[src/rtl/jtframe_rom_pkg.sv]
// Shared definitions for the ROM slot arbiter: FSM encoding and timing constants.
package jtframe_rom_pkg;

  typedef enum logic [1:0] {
    ST_IDLE = 2'd0,
    ST_REQ  = 2'd1,
    ST_WAIT = 2'd2
  } state_t;

  // Quiet cycles (no download, no loop reset) before the arbiter reports ready.
  localparam int READY_DLY = 16;

  // SDRAM word-address width.
  localparam int SDRAM_AW = 22;

endpackage

[src/rtl/jtframe_rom_line.sv]
// One 32-bit cache line for a ROM slot: valid bit, tag, data word, hit test
// and 16-bit half select driven by the slot's live word address.
module jtframe_rom_line
  import jtframe_rom_pkg::*;
#(
  parameter int SAW = 18
) (
  input  logic           clk,
  input  logic           rst,
  input  logic           i_clr,
  input  logic           i_we,
  input  logic [SAW-2:0] i_tag,
  input  logic [31:0]    i_data,
  input  logic           i_cs,
  input  logic [SAW-1:0] i_addr,
  output logic           o_ok,
  output logic [15:0]    o_dout
);

  logic           r_valid;
  logic [SAW-2:0] r_tag;
  logic [31:0]    r_data;

  // Line storage: invalidate on clear, otherwise capture a completed fill.
  always_ff @(posedge clk or posedge rst) begin
    if (rst) begin
      r_valid <= 1'b0;
      r_tag   <= '0;
      r_data  <= 32'h0000_0000;
    end else if (i_clr) begin
      r_valid <= 1'b0;
    end else if (i_we) begin
      r_valid <= 1'b1;
      r_tag   <= i_tag;
      r_data  <= i_data;
    end
  end

  // Hit test against the live address and selection of the addressed half-word.
  always_comb begin
    o_ok   = i_cs & r_valid & (r_tag == i_addr[SAW-1:1]);
    o_dout = i_addr[0] ? r_data[31:16] : r_data[15:0];
  end

endmodule

[src/rtl/jtframe_rom_arb.sv]
// ROM slot arbiter: each slot owns a one-line cache; misses are serialised
// onto a single SDRAM read port, round-robin or fixed priority.
module jtframe_rom_arb
  import jtframe_rom_pkg::*;
#(
  parameter int                 SLOTS   = 4,
  parameter int                 SAW     = 18,
  parameter logic [SLOTS*22-1:0] OFFSETS = '0,
  parameter int                 PRIO    = 0
) (
  input  logic                 clk,
  input  logic                 rst,
  input  logic [SLOTS-1:0]     slot_cs,
  input  logic [SLOTS*SAW-1:0] slot_addr,
  output logic [SLOTS-1:0]     slot_ok,
  output logic [SLOTS*16-1:0]  slot_dout,
  input  logic                 downloading,
  input  logic                 loop_rst,
  output logic                 sdram_req,
  input  logic                 sdram_ack,
  input  logic                 data_rdy,
  input  logic [31:0]          data_read,
  output logic [21:0]          sdram_addr,
  output logic                 refresh_en,
  output logic                 ready
);

  localparam int GW = (SLOTS > 1) ? $clog2(SLOTS) : 1;

  state_t         r_state;
  state_t         w_next;
  logic [GW-1:0]  r_gnt;
  logic [GW-1:0]  r_last;
  logic [21:0]    r_addr;
  logic [SAW-2:0] r_tag;
  logic [4:0]     r_rdy_cnt;

  logic [SLOTS-1:0] w_pend;
  logic             w_any_pend;
  logic             w_halt;
  logic             w_ready;
  logic             w_take;
  logic             w_fill;
  logic [GW-1:0]    w_start;
  logic [GW-1:0]    w_hi;
  logic [GW-1:0]    w_lo;
  logic             w_hi_found;
  logic [GW-1:0]    w_sel;
  logic [SAW-1:0]   w_sel_addr;
  logic [21:0]      w_addr_nxt;

  // Cache lines, one per slot; a slot is pending while it requests and misses.
  genvar gi;
  generate
    for (gi = 0; gi < SLOTS; gi++) begin : g_line
      jtframe_rom_line #(.SAW(SAW)) u_line (
        .clk    (clk),
        .rst    (rst),
        .i_clr  (w_halt),
        .i_we   (w_fill && (r_gnt == GW'(gi))),
        .i_tag  (r_tag),
        .i_data (data_read),
        .i_cs   (slot_cs[gi]),
        .i_addr (slot_addr[gi*SAW +: SAW]),
        .o_ok   (slot_ok[gi]),
        .o_dout (slot_dout[gi*16 +: 16])
      );
      assign w_pend[gi] = slot_cs[gi] & ~slot_ok[gi];
    end
  endgenerate

  // Halt conditions, readiness and the grant handshake qualifier.
  always_comb begin
    w_halt     = downloading | loop_rst;
    w_ready    = (r_rdy_cnt == 5'(READY_DLY)) && !w_halt;
    w_any_pend = |w_pend;
    w_take     = (r_state == ST_IDLE) && w_any_pend && w_ready;
  end

  // Grant search: first pending slot at or after the start index, wrapping to the lowest.
  always_comb begin
    w_start    = (PRIO != 0) ? '0 :
                 ((r_last == GW'(SLOTS-1)) ? '0 : r_last + 1'b1);
    w_hi       = '0;
    w_lo       = '0;
    w_hi_found = 1'b0;
    for (int i = SLOTS-1; i >= 0; i--) begin
      w_lo       = w_pend[i] ? GW'(i) : w_lo;
      w_hi       = (w_pend[i] && (GW'(i) >= w_start)) ? GW'(i) : w_hi;
      w_hi_found = w_hi_found | (w_pend[i] && (GW'(i) >= w_start));
    end
    w_sel      = w_hi_found ? w_hi : w_lo;
    w_sel_addr = slot_addr[w_sel*SAW +: SAW];
    w_addr_nxt = OFFSETS[w_sel*22 +: 22] + 22'({w_sel_addr[SAW-1:1], 1'b0});
  end

  // Ready delay: saturating count of quiet cycles, cleared by download or loop reset.
  always_ff @(posedge clk or posedge rst) begin
    if (rst) begin
      r_rdy_cnt <= 5'd0;
    end else if (w_halt) begin
      r_rdy_cnt <= 5'd0;
    end else if (r_rdy_cnt != 5'(READY_DLY)) begin
      r_rdy_cnt <= r_rdy_cnt + 5'd1;
    end
  end

  // Grant capture: slot index, SDRAM address and tag are frozen for the whole transaction.
  always_ff @(posedge clk or posedge rst) begin
    if (rst) begin
      r_gnt  <= '0;
      r_last <= GW'(SLOTS-1);
      r_addr <= 22'd0;
      r_tag  <= '0;
    end else if (w_take) begin
      r_gnt  <= w_sel;
      r_last <= w_sel;
      r_addr <= w_addr_nxt;
      r_tag  <= w_sel_addr[SAW-1:1];
    end
  end

  // FSM state register.
  always_ff @(posedge clk or posedge rst) begin
    if (rst) begin
      r_state <= ST_IDLE;
    end else begin
      r_state <= w_next;
    end
  end

  // FSM next state and fill strobe; download or loop reset abort to IDLE.
  always_comb begin
    w_next = r_state;
    w_fill = 1'b0;
    if (w_halt) begin
      w_next = ST_IDLE;
    end else begin
      case (r_state)
        ST_IDLE: begin
          if (w_take) w_next = ST_REQ;
          else        w_next = ST_IDLE;
        end
        ST_REQ: begin
          if (sdram_ack) w_next = ST_WAIT;
          else           w_next = ST_REQ;
        end
        ST_WAIT: begin
          if (data_rdy) begin
            w_next = ST_IDLE;
            w_fill = 1'b1;
          end else begin
            w_next = ST_WAIT;
          end
        end
        default: w_next = ST_IDLE;
      endcase
    end
  end

  // SDRAM-side outputs and status.
  always_comb begin
    sdram_req  = (r_state == ST_REQ) && !downloading;
    sdram_addr = r_addr;
    refresh_en = (r_state == ST_IDLE) && !w_any_pend && w_ready;
    ready      = w_ready;
  end

endmodule
[config.mk]
export PLATFORM = ihp-sg13g2
export DESIGN_NAME = jtframe_rom_arb
export DESIGN_NICKNAME = d
export VERILOG_FILES = /design/src/rtl/jtframe_rom_pkg.sv /design/src/rtl/jtframe_rom_line.sv /design/src/rtl/jtframe_rom_arb.sv
export SDC_FILE = /design/constraint.sdc
export NUM_CORES = 1
export LEC_CHECK = 0
export BUFFER_PORTS_ARGS = -buffer_cell sg13g2_buf_2
export CAP_MARGIN = 10
export CORE_MARGIN = 25
export CORE_UTILIZATION = 35
export DETAILED_ROUTE_END_ITERATION = 10
export GPL_ROUTABILITY_DRIVEN = 0
export MAX_ROUTING_LAYER = Metal4
export SLEW_MARGIN = 20
export SYNTH_ARGS = -nofsm -noshare
export SYNTH_HDL_FRONTEND = slang
export SYNTH_SLANG_ARGS = --single-unit
export TNS_END_PERCENT = 10
[constraint.sdc]
create_clock -name clk -period 6.75 [get_ports clk]
set_input_delay 1.35 -clock clk [delete_from_list [all_inputs] [get_ports clk]]
set_output_delay 1.35 -clock clk [all_outputs]
set_load 0.02 [all_outputs]
---- Word level (Yosys, flattened, before mapping) ----
Cells that the tools add are included.
operators by class
  add/subtract/negate cells ............... 3
  multiply operators ...................... 2
  order comparisons ....................... 3
  equality and inequality tests ........... 12
  shift operators ......................... 2
  multiplexer cells ....................... 31
  bitwise operators ....................... 21
  reduce and logical (&&, ||, !) cells .... 28
operator list
  operator                  number
  $shiftx 88x8->22 const A  1
  $shiftx 72x8->18          1
  $eq 17x17->1              4
  $mux 16                   4
  $mux 2                    12
  $add 22x18->22            1
  $logic_and 1x1->1         13
  $and 1x1->1               12
  $mul 2x4->6 const B       2
  $mux 1                    12
  $mux 5                    2
  $reduce_bool 2->1         5
  $eq 2x2->1 const B        4
  $reduce_and 2->1          4
  $pmux 2 s3                1
  $add 5x1->5 const B       1
  $eq 5x5->1 const B        1
  $ne 5x5->1 const B        1
  $not 1->1                 5
  $eq 2x1->1 const B        2
  $ge 1x2->1 const A        2
  $logic_not 2->1           2
  $or 1x1->1                4
  $reduce_or 4->1           1
  other kinds (3)           5
storage, ports and cells
  register bits after elaboration ......... 250
  output and inout port bits .............. 93

---- Longest topological paths before layout ----
Gate-level depths: netlist of the first run.
  depth after elaboration ................. 12
  mapped depth ............................ 10

---- Cells and area by module ----
Synthesis of the first run repeated with hierarchy kept, for this count alone.
unflattened totals
  cells, all modules ...................... 735
  area total of the unflattened synthesis .. 19575.5 µm²
by module, submodules not included
  module            times used  cells an instance  area each (µm²)  sequential area each (µm²)
  jtframe_rom_line  4           150                4109.6           2449.4
  jtframe_rom_arb   1           135                3137.0           1371.7

---- Least setup slack after synthesis of the first run ----
OpenSTA, ideal clock, no wires.
  path kind ............................... in2out
  start point ............................. input port slot_addr[30]
  end point ............................... output port refresh_en
  arrival time ............................ 2285 ps
  path slack .............................. 3115 ps
  stages on the path ...................... 6
  buffers on the path ..................... 0
  path through ............................ xor2_1 > nor4_2 > nand4_1 > o21ai_1 > nor2b_1 > and4_1
on the way
  cells in the longest elaborated chain, start to end .. 8
RTL lines
  what                            line                    RTL
  from (decl)                     jtframe_rom_arb.sv:14   input logic [SLOTS*SAW-1:0] slot_addr,
  $eq 17x17->1                    jtframe_rom_line.sv:41  o_ok = i_cs & r_valid & (r_tag == i_addr[SAW-1:1]);
  $and 1x1->1                     jtframe_rom_line.sv:41
  $not 1->1                       jtframe_rom_arb.sv:68   assign w_pend[gi] = slot_cs[gi] & ~slot_ok[gi];
  $and 1x1->1                     jtframe_rom_arb.sv:68
  $reduce_or 4->1                 jtframe_rom_arb.sv:76   w_any_pend = |w_pend;
  $logic_not 1->1                 jtframe_rom_arb.sv:165  refresh_en = (r_state == ST_IDLE) && !w_any_pend && w_ready;
  $logic_and 1x1->1 (2 in a row)  jtframe_rom_arb.sv:165
  to (decl)                       jtframe_rom_arb.sv:24   output logic refresh_en,
Every way passes these cells.

---- Final worst setup path of the first run ----
  start point ............................. input port slot_addr[26]
  end point ............................... output port refresh_en
Same word-level chain as after synthesis.

==> metrics.txt, run 1 <==
Metal3 wire length=a little under 20000 um; post-layout util=0.427; most common cell after layout, fill and taps aside=mux2_1; status=finished clean; Max Fclk=~240 MHz; Final Hold Fails=0; std cell rows=61; 1st-pass router iterations=4; Die W=286 um; vias in the first global route=between 7000 and 8000; n_diodes=0; RSZ-0062 raised after global routing=no; Ys Warns=1; CP endpoint kind=output port; total CTS buffers=38; WL final=between 40000 and 50000 um; Synth Cell Area=roughly 20000 sq um; die area=around 82000 sq um; Core Footprint=roughly 54000 sq um; Worst Skew=between 0.007 and 0.008 ns; Clock Tree Root=buf_8; Well Taps=0; P_leak=roughly 2100 nW; First DRT Iteration DRCs=about 260; GR Overflow Total=0; Worst-Skew Late Latency=0.29 ns; Synth-to-Final Area Change=19.0%; Critical Path Fanout Max=5; sequential fraction of the synthesis area=0.575; CTS tree=done; Placed Instances=~990; Total Routing Usage GR=0.0926; layout cell share with drive strength beyond 1=0.240; fillers=3075; IO Port Bufs=around 200; max_slew headroom=0.780; Antenna Nets Post-Route=0; Die Y=about 290 um; cell taking the most area after synthesis=dfrbpq_1; total power=around 3.2 mW; post-CTS sizing=0; dpl ws=~2.6 ns; #FFs+latches synth=between 200 and 250; Setup Viol. Count Final=0; syn_area_per_cell=25.7 sq um; PnR worst setup slack=about 2.6 ns; fin cells=between 1000 and 1500; clock slew at reported path FFs=roughly 0.030 ns; Hold Path Depth=1; top sig layer=Metal4; # DRC=0; peak supply drop=about 0.89 mV; Via density=~6.5; critical path data required time=roughly 5.4 ns; WP data arrival=about 2.8 ns; I/O pin total=slightly above 200; Period Utilization, post-route=0.611; Synth top area share=0.575; # hold bufs at CTS=0; vias=between 6000 and 7000; first-pass GRT wire length=61500 um; synth top area cells=dfrbpq_1 (57%), mux2_1 (26%), xor2_1 (4.2%); HP Class=flip-flop to flip-flop; commonest cells after routing, fill and taps aside=mux2_1 (277), dfrbpq_1 (228), buf_2 (201); DRT Metal2 WL=about 22000 um; min cycle time layout=between 4 and 5 ns; number of max-cap violations=0; Metal4 Wirelength=just over 800 um; final net count=roughly 1100; DP HPWL=between 30000 and 40000 um; Initial Utilization=0.359; Slew Viols, Final=0; Hold Slack=0.313 ns; Mapped Cells=roughly 760; FF-to-FF path depth=9; Crit Path Class=primary input to output port; max-fanout violation count=0; CP startpoint kind=primary input; Max clock buf depth=3; CTS sink count=~230; pwr dens=around 140 nW/um^2; worst slew pin tran=0.551 ns; DP Area=around 21000 sq um; postcts setup bufs=0; htree depth=3; number of library cell types mapped by synthesis=33; wire per inst=around 40 um; setup TNS=0 ns; Finished Cell Area=approximately 23000 sq um; predominant post-synthesis flop cell=dfrbpq_1; largest net degree at the start of global routing=9; initial antenna violation count=0
## registers in the layout, indices dropped and copies added (netlist names)
signal,cells
g_line.u_line.r_tag,68
r_last,2
g_line.u_line.r_valid,4
g_line.u_line.r_data,128
r_state,2
r_gnt,2
r_rdy_cnt,5
sdram_addr,17
## critical path, stage by stage
cell and delay (ns):
buf_2 0.07, xor2_1 0.10, nor4_1 0.26, nand3_1 0.24
o21ai_1 0.28, nor2b_1 0.19, and4_1 0.17, buf_2 0.11
## final cells by class
| cell class | instances | area, sq um | area share |
|---|---|---|---|
| Timing Repair Buffer | 282 | 2410 | 0.104 |
| Clock inverter | 1 | 10.9 | 0.000471 |
| Multi-Input combinational cell | 467 | 7770 | 0.336 |
| Sequential cell | 228 | 11200 | 0.483 |
| Inverter | 11 | 59.9 | 0.00259 |
| Clock buffer | 41 | 1660 | 0.0720 |
| Tie cell | 5 | 36.3 | 0.00157 |
## synth_stat cells, drive strengths merged (3+ instances only)
| cell type | instances |
|---|---|
| nand2 | 5 |
| dfrbpq | 228 |
| nor4 | 22 |
| a21oi | 6 |
| xor2 | 56 |
| inv | 11 |
| nor2 | 14 |
| nand3b | 3 |
| nor2b | 4 |
| and2 | 4 |
| nor3 | 5 |
| o21ai | 6 |
| mux2 | 280 |
| nand3 | 6 |
| buf | 48 |
| xnor2 | 16 |
| mux4 | 17 |
| nand4 | 6 |
| and4 | 3 |
| a21o | 4 |
## where the power goes
part | internal (mW) | switching, mW
Sequential | 1.83 | 0.00253
Combinational | 0.0595 | 0.0708
Clock | 0.787 | 0.405
Total | 2.68 | 0.479
## path summary, 6_finish.rpt
path / start / endpoint / slack [ns]
min: g_line[0].u_line.r_valid / g_line[0].u_line.r_valid / 0.31
max reg2reg: g_line[0].u_line.r_tag[10] / sdram_addr[5] / 4.30
min reg2reg: g_line[0].u_line.r_valid / g_line[0].u_line.r_valid / 0.31
max: slot_addr[26] / refresh_en / 2.63
min in group asynchronous: rst / g_line[1].u_line.r_data[18] / 1.37
max in group asynchronous: rst / g_line[1].u_line.r_tag[2] / 3.93
## layer usage
layer	vias up	track usage
Metal1	3467	-
Metal2	3178	0.156
Metal3	101	0.114
Metal4	0	0.00268
Metal5	-	-
## cells by family after synthesis
family	synth area share
mux	0.295
flops	0.575
compound gates	0.0103
buf+inv	0.0249
xor+xnor	0.0538
simple gates	0.0405
other cells	0.000374
Power figures use the tool's default switching activity.
==> run 2: changes to the inputs <==
==> constraint.sdc (replaced) <==
create_clock -name clk -period 4.3 [get_ports clk]
set_input_delay 0.86 -clock clk [delete_from_list [all_inputs] [get_ports clk]]
set_output_delay 0.86 -clock clk [all_outputs]
set_load 0.02 [all_outputs]
==> metrics.txt, run 2 (same netlist as run 1, synthesis figures left out) <==
Initial Utilization=0.359; WP data arrival=~2.3 ns; max_slew headroom=0.656; critical path data required time=between 3 and 4 ns; CP startpoint kind=primary input; die area=~80000 sq um; worst slew pin tran=between 0.8 and 0.9 ns; DP HPWL=between 30000 and 40000 um; dpl ws=approximately 1.2 ns; PnR worst setup slack=~1.2 ns; DP Area=between 20000 and 25000 sq um; Finished Cell Area=23200 sq um; Worst-Skew Late Latency=approximately 0.29 ns; htree depth=3; Int Pwr=around 4.2 mW; Via density=approximately 6.5; n_diodes=0; First DRT Iteration DRCs=between 200 and 300; I/O pin total=207; Critical Path Fanout Max=5; setup TNS=0 ns; final net count=1151; post-CTS sizing=0; number of max-cap violations=0; Clock Tree Root=buf_8; min cycle time layout=~3.1 ns; Biggest register=g_line.u_line.r_data; Metal4 Wirelength=around 440 um; Well Taps=0; max-fanout violation count=0; Largest register FFs=about 130; Slew Viols, Final=0; vias in the first global route=7726; peak supply drop=between 2 and 2.5 mV; DRT Metal2 WL=21600 um; pwr dens=around 210 nW/um^2; CP endpoint kind=output port; HP Class=flip-flop to flip-flop; clock network power share=0.378; CTS sink count=about 230; Crit Path Class=primary input to output port; most common cell after layout, fill and taps aside=mux2_1; Antenna Nets Post-Route=0; P_leak=around 2100 nW; Die Y=286 um; first-pass GRT wire length=approximately 60000 um; GR Overflow Total=0; vias=around 6700; Seq pwr share=0.581; Metal3 wire length=around 20000 um; Synth-to-Final Area Change=19.3%; Max clock buf depth=3; # hold bufs at CTS=0; Worst Skew=around 0.012 ns; RSZ-0062 raised after global routing=no; total power=between 4 and 5 mW; Die W=286 um; IO Port Bufs=201; total CTS buffers=38; Period Utilization, post-route=0.731; Core Footprint=~54000 sq um; std cell rows=slightly above 60; Max Fclk=318 MHz; Total Routing Usage GR=0.0933; Sw Pwr=between 0.7 and 0.8 mW; wire per inst=41.0 um; Sw Ratio=0.152; Final Hold Fails=0; Setup Viol. Count Final=0; 1st-pass router iterations=4; CTS tree=done; layout cell share with drive strength beyond 1=0.243; initial antenna violation count=0; Comb pwr share=0.041; largest net degree at the start of global routing=9; # DRC=0; WL final=roughly 43000 um; clock slew at reported path FFs=0.02 ns; postcts setup bufs=0; commonest cells after routing, fill and taps aside=mux2_1 (277), dfrbpq_1 (228), buf_2 (203); status=finished clean
[run 2: cell count changes in the layout (fill, tap and decap cells not counted), sizes merged]
cell and delta:
buf +4
[run 2: area by class of cell]
| cell class | instances | area (sq um) |
|---|---|---|
| sequential | 228 | 11200 |
| multi-input combinational | 467 | 7770 |
| clock buffer | 41 | 1660 |
| inverter | 11 | 61.7 |
| tie | 5 | 36.3 |
| clock inverter | 1 | 10.9 |
| timing repair buffer | 286 | 2460 |
| fill | 3087 | 31000 |
[run 2: per-stage QoR]
step / hold WS (ns) / cells / utilization
2_1_floorplan: 0.277 / 759 / -
3_3_place_gp: 0.306 / 997 / 0.397
4_1_cts: 0.312 / 1039 / 0.428
3_5_place_dp: 0.305 / 997 / 0.397
5_1_grt: 0.321 / 1039 / 0.428
6_report: 0.314 / 1039 / 0.428
[run 2: metal layers]
layer / vias up / track usage / share of wire
Metal5: - / - / 0
Metal4: 0 / 0.000263 / 0.010
Metal3: 67 / 0.118 / 0.48
Metal2: 3206 / 0.155 / 0.51
Metal1: 3471 / - / -
[run 2: power groups by stage]
stage / sequential [mW] / clock, mW / combinational, mW
after floorplan: 2.91 / 0 / 0.114
after global placement: 2.90 / 0 / 0.205
after detailed placement: 2.90 / 0 / 0.205
after CTS: 2.88 / 1.89 / 0.206
after global routing: 2.88 / 1.97 / 0.221
final: 2.88 / 1.88 / 0.205
[run 2: worst max-delay path, stage by stage]
cell     delay (ns)
buf_2          0.07
xor2_1         0.13
nor4_1         0.23
nand3_1        0.22
o21ai_1        0.27
nor2b_1        0.22
and4_1         0.18
buf_2          0.11
[run 2: final timing paths]
| path | start | to | slack [ns] | depth (start not counted) |
|---|---|---|---|---|
| setup / recovery | slot_addr[29] | refresh_en | 1.16 | 8 |
| hold / removal | g_line[1].u_line.r_data[4] | g_line[1].u_line.r_data[4] | 0.31 | 1 |
| setup reg to reg | g_line[1].u_line.r_tag[10] | sdram_addr[6] | 1.95 | 10 |
| hold reg to reg | g_line[1].u_line.r_data[4] | g_line[1].u_line.r_data[4] | 0.31 | 1 |
| max in group asynchronous | rst | g_line[3].u_line.r_tag[10] | 2.28 | 7 |
| min in group asynchronous | rst | g_line[1].u_line.r_data[3] | 0.85 | 2 |
